This run uses the IHP SG13G2 PDK with a modified .lib file. The gates' delay, capacitance and power values were changed, so the results differ from those of the original IHP SG13G2. The other PDK files (.lef, .gds, wire RC) are unchanged.

==> config.mk <==
export PLATFORM = ihp-sg13g2
export DESIGN_NAME = fetch_queue
export DESIGN_NICKNAME = d
export VERILOG_FILES = /design/src/rtl/cpu_pkg.sv /design/src/rtl/fetch_queue.sv
export SDC_FILE = /design/constraint.sdc
export NUM_CORES = 1
export LEC_CHECK = 0
export ABC_AREA = 1
export BUFFER_PORTS_ARGS = -buffer_cell sg13g2_buf_4
export CAP_MARGIN = 0
export CORE_ASPECT_RATIO = 0.5
export CORE_UTILIZATION = 59
export DETAILED_ROUTE_END_ITERATION = 8
export LIB_FILES = /design/modified/sg13g2_stdcell_typ_1p20V_25C.lib
export PLACE_DENSITY = 0.82
export SLEW_MARGIN = 20
export SYNTH_ARGS = -nofsm -noshare
export SYNTH_HDL_FRONTEND = slang
export SYNTH_SLANG_ARGS = --single-unit
==> constraint.sdc <==
create_clock -name clk -period 2 [get_ports clk]
set_input_delay 0.4 -clock clk [delete_from_list [all_inputs] [get_ports clk]]
set_output_delay 0.4 -clock clk [all_outputs]
set_load 0.05 [all_outputs]
==> src/rtl/cpu_pkg.sv <==
// Shared CPU-wide constants and types used by the fetch path.
package cpu_pkg;

  localparam int unsigned PC_W    = 32;
  localparam int unsigned INSTR_W = 32;

  localparam logic [INSTR_W-1:0] NOP_INSTR = 32'h0000_0000;
  localparam logic [PC_W-1:0]    RESET_PC  = 32'h0000_3000;

  typedef struct packed {
    logic               misalign;
    logic [PC_W-1:0]    pc;
    logic [INSTR_W-1:0] instr;
  } fq_entry_t;

  function automatic logic pc_misaligned(input logic [PC_W-1:0] pc);
    return pc[1:0] != 2'b00;
  endfunction

endpackage

==> src/rtl/fetch_queue.sv <==
// Instruction fetch queue: register-array FIFO of {pc, instr} between IFU and decode,
// with a redirect flush that discards all wrong-path entries.
module fetch_queue
  import cpu_pkg::*;
#(
  parameter int unsigned DEPTH = 4,
  parameter int unsigned CNT_W = 3
) (
  input  logic               clk,
  input  logic               reset,
  input  logic               in_valid,
  output logic               in_ready,
  input  logic [PC_W-1:0]    in_pc,
  input  logic [INSTR_W-1:0] in_instr,
  input  logic               flush,
  output logic               out_valid,
  input  logic               out_ready,
  output logic [PC_W-1:0]    out_pc,
  output logic [INSTR_W-1:0] out_instr,
  output logic               out_misalign,
  output logic [CNT_W-1:0]   count
);

  localparam int unsigned PTR_W = $clog2(DEPTH);

  fq_entry_t        r_mem [DEPTH];
  logic [PTR_W-1:0] r_wr_ptr;
  logic [PTR_W-1:0] r_rd_ptr;
  logic [CNT_W-1:0] r_count;

  logic      w_push;
  logic      w_pop;
  fq_entry_t w_new;
  fq_entry_t w_head;

  // Occupancy is its own register so full and empty never alias when pointers match.
  assign in_ready  = (r_count != CNT_W'(DEPTH));
  assign out_valid = (r_count != '0);
  assign count     = r_count;

  assign w_push = in_valid && in_ready && !flush;
  assign w_pop  = out_valid && out_ready && !flush;

  always_comb begin
    w_new          = '0;
    w_new.misalign = pc_misaligned(in_pc);
    w_new.pc       = in_pc;
    w_new.instr    = in_instr;
  end

  assign w_head = r_mem[r_rd_ptr];

  // Empty queue presents a nop at PC 0 so decode never sees stale contents.
  assign out_pc       = out_valid ? w_head.pc    : '0;
  assign out_instr    = out_valid ? w_head.instr : NOP_INSTR;
  assign out_misalign = out_valid & w_head.misalign;

  always_ff @(posedge clk or negedge reset) begin
    if (!reset) begin
      r_wr_ptr <= '0;
      r_rd_ptr <= '0;
      r_count  <= '0;
    end else if (flush) begin
      r_wr_ptr <= '0;
      r_rd_ptr <= '0;
      r_count  <= '0;
    end else begin
      if (w_push) r_wr_ptr <= r_wr_ptr + PTR_W'(1);
      if (w_pop)  r_rd_ptr <= r_rd_ptr + PTR_W'(1);
      if (w_push && !w_pop)      r_count <= r_count + CNT_W'(1);
      else if (w_pop && !w_push) r_count <= r_count - CNT_W'(1);
    end
  end

  always_ff @(posedge clk) begin
    if (w_push) r_mem[r_wr_ptr] <= w_new;
  end

endmodule
==> ihp-sg13g2_excerpts/config.mk <==
# From ihp-sg13g2/config.mk (excerpt)
# The design's config.mk overrides what is set with ?=.
export DONT_USE_CELLS += \
sg13g2_lgcp_1 \
sg13g2_sighold \
sg13g2_slgcp_1 \
sg13g2_dfrbp_2
export MIN_ROUTING_LAYER    ?= Metal2
export MAX_ROUTING_LAYER    ?= Metal5
==> ihp-sg13g2_excerpts/tech.lef <==
# From ihp-sg13g2/lef/sg13g2_tech.lef (excerpt)
LAYER Metal2
  TYPE ROUTING ;
  DIRECTION VERTICAL ;
  PITCH 0.48 ;
  WIDTH 0.20 ;
END Metal2
LAYER Metal3
  TYPE ROUTING ;
  DIRECTION HORIZONTAL ;
  PITCH 0.42 ;
  WIDTH 0.20 ;
END Metal3
LAYER Metal4
  TYPE ROUTING ;
  DIRECTION VERTICAL ;
  PITCH 0.48 ;
  WIDTH 0.20 ;
END Metal4
LAYER Metal5
  TYPE ROUTING ;
  DIRECTION HORIZONTAL ;
  PITCH 0.42 ;
  WIDTH 0.20 ;
END Metal5
# From ihp-sg13g2/lef/sg13g2_stdcell.lef (excerpt)
SITE CoreSite
  CLASS CORE ;
  SIZE 0.48 BY 3.78 ;
END CoreSite
==> ihp-sg13g2_excerpts/setRC.tcl <==
# From ihp-sg13g2/setRC.tcl (excerpt)
# kohm/um and pF/um, for estimates until the routed wires are extracted.
set_layer_rc -layer Metal2 -resistance 2.53519E-03 -capacitance 1.69121E-04
set_layer_rc -layer Metal3 -resistance 1.54329E-03 -capacitance 1.82832E-04
set_layer_rc -layer Metal4 -resistance 6.31424E-04 -capacitance 1.66454E-04
set_layer_rc -layer Metal5 -resistance 6.84051E-04 -capacitance 8.57431E-05
set_wire_rc -signal -resistance 2.07259E-03 -capacitance 1.73072E-04
set_wire_rc -clock -resistance 2.48603E-03 -capacitance 1.44812E-04
==> ihp-sg13g2_excerpts/modified/cells.lib <==
/* modified .lib: these are not the original PDK's values */
/* An excerpt, not the whole library; the values are the modified ones that the flow read. Cells:
   for some kinds of gate, the type with the most total area after synthesis of the first run. It
   also covers part of the worst setup path after synthesis of the first run. Some of that path's
   arcs have their delay table, with only the index points near the path's slews and loads. Of an
   arc's conditions, only those that set its delay on the path are kept. The other tables are
   samples, cut to their first index points. Everything else is left out. */
/* /design/modified/sg13g2_stdcell_typ_1p20V_25C.lib (modified) */
library (sg13g2_stdcell_typ_1p20V_25C) {
  delay_model : table_lookup;
  capacitive_load_unit (1,pf);
  leakage_power_unit : "1pW";
  time_unit : "1ns";
  voltage_unit : "1V";
  nom_voltage : 1.2;
  power_lut_template (POWER_7x7ds1) {
    variable_1 : input_transition_time;
    variable_2 : total_output_net_capacitance;
  }
  lu_table_template (TIMING_DELAY_7x7ds1) {
    variable_1 : input_net_transition;
    variable_2 : total_output_net_capacitance;
  }
  power_lut_template (passive_POWER_7x1ds1) {
    variable_1 : input_transition_time;
  }
  cell (sg13g2_a21oi_1) {
    area : 9.072;
    cell_leakage_power : 123.635;
    pin (Y) {
      direction : "output";
      function : "!((A1*A2)+B1)";
      timing () {
        related_pin : "A1";
        timing_sense : negative_unate;
        timing_type : combinational;
        cell_rise (TIMING_DELAY_7x7ds1) {
          index_1 ("0.0186, 0.0966, 0.174");
          index_2 ("0.001, 0.0234");
          values ( \
            "0.0356518, 0.135814", \
            "0.0552123, 0.160483", \
            "0.0659198, 0.181224" \
          );
        }
      }
    }
    pin (A1) {
      direction : "input";
      capacitance : 0.00304406;
    }
    pin (A2) {
      direction : "input";
      capacitance : 0.00307998;
    }
    pin (B1) {
      direction : "input";
      capacitance : 0.00290707;
    }
  }
  cell (sg13g2_buf_8) {
    area : 23.5872;
    cell_leakage_power : 540.298;
    pin (X) {
      direction : "output";
      function : "A";
      timing () {
        related_pin : "A";
        timing_sense : positive_unate;
        timing_type : combinational;
        cell_fall (TIMING_DELAY_7x7ds1) {
          index_1 ("0.0966, 0.174");
          index_2 ("0.001, 0.1872, 0.312");
          values ( \
            "0.1012, 0.168621, 0.204756", \
            "0.126186, 0.195793, 0.231943" \
          );
        }
      }
    }
    pin (A) {
      direction : "input";
      capacitance : 0.00582473;
    }
  }
  cell (sg13g2_dfrbpq_1) {
    area : 48.9888;
    cell_leakage_power : 357.361;
    pin (Q) {
      direction : "output";
      function : "IQ";
      timing () {
        related_pin : "CLK";
        timing_sense : non_unate;
        timing_type : rising_edge;
        cell_fall (TIMING_DELAY_7x7ds1) {
          index_1 ("0.0186, 0.0966");
          index_2 ("0.039, 0.0648");
          values ( \
            "0.1633, 0.201576", \
            "0.188674, 0.22693" \
          );
        }
      }
    }
    pin (CLK) {
      direction : "input";
      capacitance : 0.00207726;
      internal_power () {
        rise_power (passive_POWER_7x1ds1) {
          index_1 ("0.0186, 0.0966");
          values ( \
            "0.0227564, 0.0219606" \
          );
        }
      }
    }
    pin (D) {
      direction : "input";
      capacitance : 0.00106471;
    }
    pin (RESET_B) {
      direction : "input";
      capacitance : 0.00381499;
    }
    ff (IQ,IQN) {
      clear : "RESET_B'";
      clocked_on : "CLK";
      next_state : "D";
    }
  }
  cell (sg13g2_inv_1) {
    area : 5.4432;
    cell_leakage_power : 77.4939;
    pin (Y) {
      direction : "output";
      function : "!(A)";
      timing () {
        related_pin : "A";
        timing_sense : negative_unate;
        timing_type : combinational;
        cell_fall (TIMING_DELAY_7x7ds1) {
          index_1 ("0.0186, 0.0966");
          index_2 ("0.039, 0.0648");
          values ( \
            "0.0628987, 0.0964803", \
            "0.0917344, 0.126059" \
          );
        }
      }
    }
    pin (A) {
      direction : "input";
      capacitance : 0.00278143;
    }
  }
  cell (sg13g2_nand2_1) {
    area : 7.2576;
    cell_leakage_power : 95.8698;
    pin (Y) {
      direction : "output";
      function : "!(A*B)";
      timing () {
        related_pin : "A";
        timing_sense : negative_unate;
        timing_type : combinational;
        cell_fall (TIMING_DELAY_7x7ds1) {
          index_1 ("0.0186, 0.0966, 0.174, 0.3294");
          index_2 ("0.001, 0.0234, 0.039");
          values ( \
            "0.0283403, 0.116693, 0.17661", \
            "0.0497553, 0.155663, 0.216366", \
            "0.0618263, 0.189126, 0.253979", \
            "0.078334, 0.241726, 0.317806" \
          );
        }
      }
      internal_power () {
        related_pin : "B";
        rise_power (POWER_7x7ds1) {
          index_1 ("0.0186, 0.0966");
          index_2 ("0.001, 0.0234, 0.039");
          values ( \
            "0.00318413, 0.00342496, 0.00338467", \
            "0.00293511, 0.00320275, 0.00321124" \
          );
        }
      }
    }
    pin (A) {
      direction : "input";
      capacitance : 0.00245304;
    }
    pin (B) {
      direction : "input";
      capacitance : 0.0025314;
    }
  }
  cell (sg13g2_nor2_1) {
    area : 7.2576;
    cell_leakage_power : 72.9727;
    pin (Y) {
      direction : "output";
      function : "!(A+B)";
      timing () {
        related_pin : "A";
        timing_sense : negative_unate;
        timing_type : combinational;
        cell_rise (TIMING_DELAY_7x7ds1) {
          index_1 ("0.0186, 0.0966");
          index_2 ("0.001, 0.0234");
          values ( \
            "0.0390115, 0.160813", \
            "0.0610179, 0.189757" \
          );
        }
      }
    }
    pin (A) {
      direction : "input";
      capacitance : 0.0022197;
    }
    pin (B) {
      direction : "input";
      capacitance : 0.00213091;
    }
  }
  cell (sg13g2_o21ai_1) {
    area : 9.072;
    cell_leakage_power : 78.5168;
    pin (Y) {
      direction : "output";
      function : "!((A1+A2)*B1)";
      timing () {
        related_pin : "B1";
        timing_sense : negative_unate;
        timing_type : combinational;
        when : "(!A1 * A2)";
        cell_rise (TIMING_DELAY_7x7ds1) {
          index_1 ("0.174, 0.3294, 0.6408");
          index_2 ("0.001, 0.0234, 0.039");
          values ( \
            "0.0431335, 0.12658, 0.166463", \
            "0.0553774, 0.166687, 0.215233", \
            "0.0716061, 0.226501, 0.290947" \
          );
        }
      }
      internal_power () {
        related_pin : "B1";
        rise_power (POWER_7x7ds1) {
          index_1 ("0.0186, 0.0966, 0.174");
          index_2 ("0.001, 0.0234, 0.039");
          values ( \
            "0.00255469, 0.00332939, 0.00331789", \
            "0.00232333, 0.00297335, 0.00303214", \
            "0.00254701, 0.00275514, 0.00296083" \
          );
        }
      }
    }
    pin (A1) {
      direction : "input";
      capacitance : 0.00232637;
    }
    pin (A2) {
      direction : "input";
      capacitance : 0.00230501;
    }
    pin (B1) {
      direction : "input";
      capacitance : 0.00221464;
    }
  }
  cell (sg13g2_or2_1) {
    area : 9.072;
    cell_leakage_power : 148.215;
    pin (X) {
      direction : "output";
      function : "(A+B)";
      timing () {
        related_pin : "A";
        timing_sense : positive_unate;
        timing_type : combinational;
        cell_rise (TIMING_DELAY_7x7ds1) {
          index_1 ("0.0186, 0.0966");
          index_2 ("0.001, 0.0234, 0.039");
          values ( \
            "0.03382, 0.0734046, 0.0994644", \
            "0.0561182, 0.0960168, 0.122108" \
          );
        }
      }
    }
    pin (A) {
      direction : "input";
      capacitance : 0.00187625;
    }
    pin (B) {
      direction : "input";
      capacitance : 0.00174581;
    }
  }
  cell (sg13g2_tiehi) {
    area : 7.2576;
    cell_leakage_power : 48.1949;
    pin (L_HI) {
      direction : "output";
      function : "1";
    }
  }
  cell (sg13g2_xnor2_1) {
    area : 14.5152;
    cell_leakage_power : 151.918;
    pin (Y) {
      direction : "output";
      function : "!(A^B)";
      timing () {
        related_pin : "A";
        timing_sense : non_unate;
        timing_type : combinational;
        cell_rise (TIMING_DELAY_7x7ds1) {
          index_1 ("0.0186, 0.0966, 0.174");
          index_2 ("0.001, 0.0234");
          values ( \
            "0.0353575, 0.12117", \
            "0.0532596, 0.142079", \
            "0.0643807, 0.160139" \
          );
        }
      }
    }
    pin (A) {
      direction : "input";
      capacitance : 0.00505961;
    }
    pin (B) {
      direction : "input";
      capacitance : 0.00457948;
    }
  }
}
Results with the modified .lib:
# Cells and area after synthesis of the first run, for the excerpt's cell types
# lib_cell count total_area_um2
set synth_cell_usage {}
lappend synth_cell_usage {dfrbpq_1 267 13080.0}
lappend synth_cell_usage {o21ai_1 466 4227.6}
lappend synth_cell_usage {nand2_1 270 1959.6}
lappend synth_cell_usage {inv_1 269 1464.2}
lappend synth_cell_usage {a21oi_1 136 1233.8}
lappend synth_cell_usage {buf_8 44 1037.8}
lappend synth_cell_usage {nor2_1 4 29.0}
lappend synth_cell_usage {xnor2_1 1 14.5}
lappend synth_cell_usage {or2_1 1 9.1}
lappend synth_cell_usage {tiehi 1 7.3}
lappend synth_cell_usage {{other types (9)} 81 676.8}
lappend synth_cell_usage {{all cells} 1540 23739.6}

# Cell delays on the worst setup path before layout of the first run
# No wires, ideal clock.
dict set report synth_launch {
  kind {flip-flop to output port}
  launch_clock_arrival_ns 0.0000
}
# lib_cell arc edges input_slew_ns fanout load_cap_pF cell_delay_ns
set synth_path_arcs {}
lappend synth_path_arcs {dfrbpq_1 CLK->Q rise->fall 0.0000 2 0.0557 0.1821}
lappend synth_path_arcs {buf_8 A->X fall->fall 0.1172 5 0.0112 0.1116}
lappend synth_path_arcs {nor2_1 A->Y fall->rise 0.0239 5 0.0141 0.1122}
lappend synth_path_arcs {nand2_1 A->Y rise->fall 0.1350 3 0.0048 0.0754}
lappend synth_path_arcs {buf_1 A->X fall->fall 0.0562 10 0.0694 0.2292}
lappend synth_path_arcs {o21ai_1 B1->Y fall->rise 0.2199 1 0.0028 0.0542}
lappend synth_path_arcs {inv_1 A->Y rise->fall 0.0470 1 0.0500 0.0878}
dict set report synth_path_end {
  arrival_time_ns 0.8525
  required_time_ns 1.6000
  path_slack_ns 0.7475
}

Results with the modified .lib:
==> results.cfg, run 1 <==
[yosys]
syn-cell-area_um2 = 23700
syn-instance-count = 1540
ys_types = 19
ys_ff_latch = 267
synth_top_area_share_pct = 55.1
postSynthAreaPerCell_um2 = 15.4
synth_area_leaders = dfrbpq_1 55%, o21ai_1 18%, nand2_1 8.3%
yosysSeqAreaShare_pct = 55.1
yosysWarningCount = 1
synth_largest_area_cell = dfrbpq_1

[sta]
fin_worst_skew_ns = 0.00741
max_slew_margin_pct = 88.2
drv_fanout = 0
finalCritPeriodShare_pct = 87.5
drv_slew = 0
timing_hold_violations_final = 0
rsz0062_at_grt = false
fin_tns_setup_ns = 0
timing.final.ws_setup_ns = 0.250
period_needed_ns = 1.75
worstMarginPinSlew_ns = 0.296
fmax_ghz = 0.572
setup_viol = 0

[detailed_routing]
drc = 0
drt_iter0_markers = 570
first_pass_iters = 5
routedWlPerCell_um = 21.1
via_per_inst = 5.35
vias = 10920
wirelength_um = 43000
postRouteAntennaNets = 0

[setup_path]
crit_arrival_ns = 1.35
reg2regPathDepth = 9
r2r_slack_ns = 0.70
r2r-start = count[0]$_DFFE_PN0P_
r2r_end = r_mem[3][12]$_DFFE_PP_
path_class = reg -> out
cp-start-kind = register
cp-end-kind = output port
crit_fanout = 8
required_ns = 1.60

[clocking]
clk_latency_ns = 0.24
cts_hold_buf = 0
cts_setup_buffers = 0
cts_root_buffer = buf_16
h-tree-depth = 3
tritoncts = done
path_clk_slew_ns = 0.02
clock_sinks = 267
clockBufferDepth = 3
cts_resized = 0
cts_made_buffers = 43

[min_path]
holdCritPathClass = reg -> reg
whs_path_depth = 2
hp-start = r_mem[2][46]$_DFFE_PP_
hold_end = r_mem[2][46]$_DFFE_PP_

[global_route]
grtUsageTotal_pct = 9.89
grt_overflow = 0
grt_pass1_wl_um = 68900
grt_pass1_vias = 10809
grt_max_degree = 9
antenna_found_initial = 0

[finish]
syn_to_final_growth_pct = 24.2
nFillCells = 1777
layout.cells.non_filler = 2040
drive_above_1_share_pct = 9.80
final_common_cell = o21ai_1
layout_common_cells = 466 x o21ai_1, 270 x nand2_1, 269 x inv_1
multi_input_area_um2 = 7580
area.sequential_um2 = 13100
nets = 2104
antenna_cells = 0
postLayoutCoreUtil_pct = 74.4

[die]
top_level_ports = 139
die-area_um2 = 56400
die_h_um = 177
taps = 0
start_util_pct = 59.9
die_w_um = 319
fp-row-count = 37
coreArea_um2 = 39600

[place]
gp_congestion = 0.473
port_buffers = 138
hpwl_um = 32100
preCtsSetupSlack_ns = 0.456
placed_cells = 1990

[run]
maxCapViolations = 0

[power_and_ir_drop]
vdd_ir_drop_max_v = 0.0489
p_leak_nw = 674
power.density_nw_per_um2 = 1150

[run_status]
outcome = finished clean
stage by stage:
step	hold WS (ns)	total power [mW]	instance area, µm²
floorplan	0.177	25.8	25600
global placement	0.183	27.7	27200
detailed placement	0.186	27.9	27200
CTS	0.191	33.8	29500
global route	0.198	34.7	29500
finish	0.190	33.8	29500
registers in the layout, summed over array words and instances, names as in the netlist:
register	count
count	3
r_mem	260
r_rd_ptr	2
r_wr_ptr	2
cell families (layout without fill, tap and decap cells):
kind of cell	Yosys count	after routing	synth area share [%]
AO/OA/AOI/OAI	602	602	23.0
buffers and inverters	384	625	12.9
AND/OR/NAND/NOR	285	285	8.86
flip-flops	267	267	55.1
other	1	260	0.0306
XOR/XNOR	1	1	0.0611
metal layers:
| layer | routed length, µm | track usage (%) |
|---|---|---|
| Metal2 | 24800 | 26.8 |
| Metal3 | 16700 | 14.1 |
| Metal4 | 1580 | 0.187 |
| Metal5 | 9 | 0 |
Yosys cell counts, drive strengths merged:
| cell | instances |
|---|---|
| inv | 269 |
| dfrbpq | 267 |
| or2 | 1 |
| tiehi | 1 |
| nor2b | 1 |
| o21ai | 466 |
| a21oi | 136 |
| buf | 115 |
| nor2 | 6 |
| nor3 | 2 |
| nand3 | 3 |
| nand2 | 272 |
| xnor2 | 1 |
critical path, stage by stage, from the launching register on:
cell,delay (ns)
dfrbpq_1,0.14
nor2_1,0.17
nand2_1,0.17
buf_2,0.19
buf_1,0.11
buf_1,0.15
o21ai_1,0.06
inv_1,0.03
buf_4,0.10
how the worst max path moves through the flow:
stage / from / slack, ns / to
global placement: count[0]$_DFFE_PN0P_ / 0.50 / out_pc[8]
detailed placement: in_valid / 0.46 / r_mem[3][12]$_DFFE_PP_
floorplan: count[0]$_DFFE_PN0P_ / 0.75 / out_instr[22]
global route: count[1]$_DFFE_PN0P_ / 0.09 / out_pc[8]
CTS: count[0]$_DFFE_PN0P_ / 0.23 / out_pc[8]
finish: count[0]$_DFFE_PN0P_ / 0.25 / out_pc[8]
final cells by class:
cell class                 count  area share, %
clock buffer                  49           7.54
clock inverter                 1         0.0369
inverter                     269           4.97
multi-input combinational    888           25.7
sequential                   267           44.4
tie                          260           6.40
timing repair buffer         306           11.0
power breakdown:
group          switching, mW  internal (mW)  total [mW]
logic                   3.39           2.86        6.24
clock network           1.30           4.63        5.93
registers              0.653           20.9        21.6
(Power assumes the default switching activity.)
==> run 2: changes to the inputs <==
--- a/config.mk
+++ b/config.mk
@@ -6,7 +6,7 @@
 export NUM_CORES = 1
 export LEC_CHECK = 0
 export ABC_AREA = 1
-export BUFFER_PORTS_ARGS = -buffer_cell sg13g2_buf_4
+export BUFFER_PORTS_ARGS = -buffer_cell sg13g2_buf_2
 export CAP_MARGIN = 0
 export CORE_ASPECT_RATIO = 0.5
 export CORE_UTILIZATION = 59
Results with the modified .lib:
==> run 2 against run 1 <==
  * Sequential power about the same
  * Routed wire length decreased by 0.20%
  * Clock skew decreased by 0.0045 ns
  * Clock power about the same
  * Sequential share of layout area increased by 1.2 points
  * Hold slack improved by 0.00079 ns
  * Sequential cell count unchanged
  * Final cell count about the same
  * Worst setup slack got worse by 0.0091 ns
  * Die area unchanged
  * Register-to-register slack got worse by 0.04 ns
  * Via count increased by 0.71%
  * Largest cell class unchanged
==> results.cfg, run 2 (same netlist as run 1, synthesis figures left out) <==
[sta]
drv_slew = 0
timing_hold_violations_final = 0
fin_worst_skew_ns = 0.00291
max_slew_margin_pct = 88.6
setup_viol = 0
drv_fanout = 0
fmax_ghz = 0.569
timing.final.ws_setup_ns = 0.241
period_needed_ns = 1.76
rsz0062_at_grt = false
finalCritPeriodShare_pct = 87.9
fin_tns_setup_ns = 0
worstMarginPinSlew_ns = 0.285

[die]
start_util_pct = 59.9
die_w_um = 319
die_h_um = 177
taps = 0
die-area_um2 = 56400
top_level_ports = 139
coreArea_um2 = 39600
fp-row-count = 37

[run]
maxCapViolations = 0

[global_route]
grtUsageTotal_pct = 9.87
grt_pass1_wl_um = 68300
grt_pass1_vias = 10804
grt_overflow = 0
grt_max_degree = 9
antenna_found_initial = 0

[clocking]
h-tree-depth = 3
cts_made_buffers = 43
clk_latency_ns = 0.24
cts_resized = 0
cts_hold_buf = 0
tritoncts = done
path_clk_slew_ns = 0.02
clockBufferDepth = 3
cts_setup_buffers = 0
cts_root_buffer = buf_16
clock_sinks = 267

[setup_path]
crit_path_end = out_pc[3]
required_ns = 1.60
r2r_slack_ns = 0.66
startpoint = count[0]$_DFFE_PN0P_
path_class = reg -> out
r2r_end = r_mem[3][20]$_DFFE_PP_
crit_fanout = 6
r2r-start = count[0]$_DFFE_PN0P_
cp-end-kind = output port
crit_arrival_ns = 1.36
reg2regPathDepth = 8
cp-start-kind = register

[detailed_routing]
via_per_inst = 5.39
postRouteAntennaNets = 0
vias = 10997
metal2_length_um = 24700
first_pass_iters = 4
route.metal3.wl_um = 16900
drt_iter0_markers = 507
wl_metal4_um = 1390
routedWlPerCell_um = 21.0
drc = 0
wirelength_um = 42900

[finish]
top_register = r_mem
syn_to_final_growth_pct = 21.0
largest_reg_flops = 260
drive_above_1_share_pct = 9.65
layout_common_cells = 466 x o21ai_1, 270 x nand2_1, 269 x inv_1
multi_input_area_um2 = 7580
nFillCells = 1800
nets = 2105
area.sequential_um2 = 13100
final_common_cell = o21ai_1
antenna_cells = 0
layout.cells.non_filler = 2041

[place]
hpwl_um = 32600
preCtsSetupSlack_ns = 0.455
port_buffers = 138
gp_congestion = 0.472
placed_cells = 1991

[power_and_ir_drop]
vdd_ir_drop_max_v = 0.0251
p_int_mw = 28.0
p_leak_nw = 699
p_seq_share_pct = 65.0
clkPwrFrac_pct = 17.9
power.density_nw_per_um2 = 1160
pwr-share-comb_pct = 17.2
p_sw_share_pct = 16.0
p_sw_mw = 5.31

[run_status]
outcome = finished clean

[min_path]
holdCritPathClass = reg -> reg
## run 2: critical path: stages (launching register included)
cell and delay, ns:
dfrbpq_1 0.13, nor2_1 0.15, nand2_1 0.21, buf_1 0.17
buf_1 0.12, buf_1 0.14, o21ai_1 0.05, inv_1 0.02
buf_2 0.13
## run 2: routing by layer
layer   vias to the layer above  track usage (%)  share of wire (%)
Metal5                        -                0                  0
Metal4                        2           0.0701                3.2
Metal3                      274             14.3                 39
Metal1                     5890                -                  -
Metal2                     4831             26.6                 57
## run 2: worst min-delay path by stage
stage                                       from                      to  slack, ns  cells after the start
after floorplan           r_mem[0][25]$_DFFE_PP_  r_mem[0][25]$_DFFE_PP_       0.18                      2
after global placement    r_mem[0][16]$_DFFE_PP_  r_mem[0][16]$_DFFE_PP_       0.18                      2
after detailed placement  r_mem[2][41]$_DFFE_PP_  r_mem[2][41]$_DFFE_PP_       0.19                      2
after CTS                 r_mem[2][41]$_DFFE_PP_  r_mem[2][41]$_DFFE_PP_       0.19                      2
after global routing      r_mem[2][41]$_DFFE_PP_  r_mem[2][41]$_DFFE_PP_       0.20                      2
final                     r_mem[3][16]$_DFFE_PP_  r_mem[3][16]$_DFFE_PP_       0.19                      2
## run 2: power by group through the flow
stage               Sequential (mW)  Clock (mW)  Combinational, mW
detailed placement             21.7           0               5.69
finish                         21.6        5.95               5.71
CTS                            21.6        5.98               5.74
global route                   21.7        6.18               6.29
global placement               21.7           0               5.55
floorplan                      21.5           0               4.28
## run 2: area by class of cell
type | count | area share (%)
multi-input cells | 888 | 26.4
inverters | 269 | 5.10
tie cells | 260 | 6.57
flip-flops and latches | 267 | 45.5
clock inverters | 1 | 0.0379
clock buffers | 49 | 7.74
repair buffers | 307 | 8.65
## run 2: stage by stage
stage / hold slack [ns] / utilization, % / power [mW] / instance area, µm²
floorplan: 0.177 / - / 25.8 / 25600
global placement: 0.183 / 66.9 / 27.2 / 26500
detailed placement: 0.186 / 66.9 / 27.4 / 26500
CTS: 0.192 / 72.5 / 33.3 / 28700
global route: 0.197 / 72.5 / 34.2 / 28700
finish: 0.191 / 72.5 / 33.3 / 28700
==> run 3: changes to the inputs <==
--- a/config.mk
+++ b/config.mk
@@ -7,7 +7,6 @@
 export LEC_CHECK = 0
 export ABC_AREA = 1
 export BUFFER_PORTS_ARGS = -buffer_cell sg13g2_buf_2
-export CAP_MARGIN = 0
 export CORE_ASPECT_RATIO = 0.5
 export CORE_UTILIZATION = 59
 export DETAILED_ROUTE_END_ITERATION = 8
==> constraint.sdc (replaced) <==
create_clock -name clk -period 1.7 [get_ports clk]
set_input_delay 0.34 -clock clk [delete_from_list [all_inputs] [get_ports clk]]
set_output_delay 0.34 -clock clk [all_outputs]
set_load 0.05 [all_outputs]
Results with the modified .lib:
==> run 3 against run 2 <==
  * Worst setup slack worse by 0.12 ns
  * Count of clock-buffer cells in the layout stayed put
  * First-iteration DRC count is 15% higher
  * Die area stayed put
  * Final cell count is 0.64% higher
  * Hold slack worse by 0.00056 ns
  * Core utilization is 0.32 points higher
  * Global-route usage hardly changed
  * Largest power group unchanged
  * Clock power is 17% higher
==> results.cfg, run 3 (same netlist as run 1, synthesis figures left out) <==
[setup_path]
cp-start-kind = register
crit_buf_inv = 5
cpPeakStageDelay_ns = 0.20
crit_family = buffers and inverters
crit_fanout = 8
path_cells = buf_1 > buf_1 > buf_1 > o21ai_1 > a21oi_1 > o21ai_1 > inv_1 > buf_2
cpMostUsedCell = buf_1
crit_arrival_ns = 1.24
cp-end-kind = output port
required_ns = 1.36
path_class = reg -> out
slowest_stage = dfrbpq_1

[sta]
setup_viol = 0
fin_tns_setup_ns = 0
fin_worst_skew_ns = 0.00562
timing.final.ws_setup_ns = 0.122
drv_slew = 0
rsz0062_at_grt = false
drv_fanout = 0
period_needed_ns = 1.58
finalCritPeriodShare_pct = 92.9
max_slew_margin_pct = 91.0
fmax_ghz = 0.634
worstMarginPinSlew_ns = 0.225
hold_ws_ns = 0.190
timing_hold_violations_final = 0

[global_route]
antenna_found_initial = 0
grt_max_degree = 9
grt_overflow = 0
grt_pass1_wl_um = 68200
grtUsageTotal_pct = 9.84
grt_pass1_vias = 10874

[power_and_ir_drop]
vdd_ir_drop_max_v = 0.0194
p_leak_nw = 690
total_power_mw = 39.2
power.density_nw_per_um2 = 1360

[clocking]
clk_latency_ns = 0.24
path_clk_slew_ns = 0.02
h-tree-depth = 3
clockBufferDepth = 3
clock_sinks = 267
cts_root_buffer = buf_16
cts_made_buffers = 43
tritoncts = done
cts_hold_buf = 0
cts_setup_buffers = 0

[finish]
top_register = r_mem
layout_common_cells = 466 x o21ai_1, 269 x inv_1, 269 x nand2_1
nFillCells = 1831
drive_above_1_share_pct = 10.4
final_common_cell = o21ai_1
syn_to_final_growth_pct = 21.5
antenna_cells = 0
nets = 2118
postLayoutCoreUtil_pct = 72.8
area.sequential_um2 = 13100
largest_reg_flops = 260
multi_input_area_um2 = 7580

[detailed_routing]
via_per_inst = 5.32
vias = 10925
postRouteAntennaNets = 0
drc = 0
first_pass_iters = 5
drt_iter0_markers = 582
routedWlPerCell_um = 20.9
wirelength_um = 42900

[place]
preCtsSetupSlack_ns = 0.297
gp_congestion = 0.472
port_buffers = 138
hpwl_um = 32200

[die]
coreArea_um2 = 39600
die_h_um = 177
taps = 0
fp-row-count = 37
die-area_um2 = 56400
start_util_pct = 59.9
die_w_um = 319
top_level_ports = 139

[min_path]
holdCritPathClass = reg -> reg

[run_status]
outcome = finished clean

[run]
maxCapViolations = 0
-- run 3: cell count changes in the layout (fill, tap and decap cells not counted), sizes merged --
cell  change
buf      +13
-- run 3: final cells by class --
| type | instances | share of cell area [%] |
|---|---|---|
| clock buffers | 49 | 7.70 |
| clock inverters | 1 | 0.0377 |
| inverters | 269 | 5.07 |
| multi-input cells | 888 | 26.3 |
| flip-flops and latches | 267 | 45.3 |
| tie cells | 260 | 6.54 |
| repair buffers | 320 | 9.04 |
-- run 3: worst paths after layout --
kind	startpoint	to	slack, ns	cells past startpoint
min in group asynchronous	reset	count[0]$_DFFE_PN0P_	0.31	1
worst min-delay path	r_mem[2][27]$_DFFE_PP_	r_mem[2][27]$_DFFE_PP_	0.19	2
worst min register to register	r_mem[2][27]$_DFFE_PP_	r_mem[2][27]$_DFFE_PP_	0.19	2
worst max register to register	count[0]$_DFFE_PN0P_	r_mem[1][43]$_DFFE_PP_	0.38	9
worst max-delay path	r_rd_ptr[0]$_DFFE_PN0P_	out_pc[0]	0.12	8
max in group asynchronous	reset	r_wr_ptr[1]$_DFFE_PN0P_	1.37	1
-- run 3: power by group --
| group | internal (mW) | total, mW | switching (mW) |
|---|---|---|---|
| logic | 2.84 | 6.77 | 3.93 |
| registers | 24.6 | 25.4 | 0.764 |
| clock network | 5.44 | 6.99 | 1.55 |
-- run 3: routing by layer --
layer | wire, µm | global-route usage (%)
Metal5 | 0 | 0
Metal3 | 16700 | 14.4
Metal4 | 1190 | 0.0390
Metal2 | 25100 | 26.3
-- run 3: tightest hold or removal path: cells and delay by family, from the launching register on --
family,cells,cell delay [ns]
AOI/OAI and AO/OA,1,0.02
DFF,1,0.12
and+or+nand+nor,1,0.03
-- run 3: stage by stage --
stage / instances / instance area [µm²]
6_report: 2054 / 28900
5_1_grt: 2054 / 28900
4_1_cts: 2054 / 28800
3_5_place_dp: 2004 / 26600
3_3_place_gp: 2004 / 26600
2_1_floorplan: 1799 / 25600
-- run 3: what timing repair did --
item                       in CTS  in global routing
gates resized for setup         0                 12
hold endpoints to repair        0                  0
setup endpoints to repair       0                 30
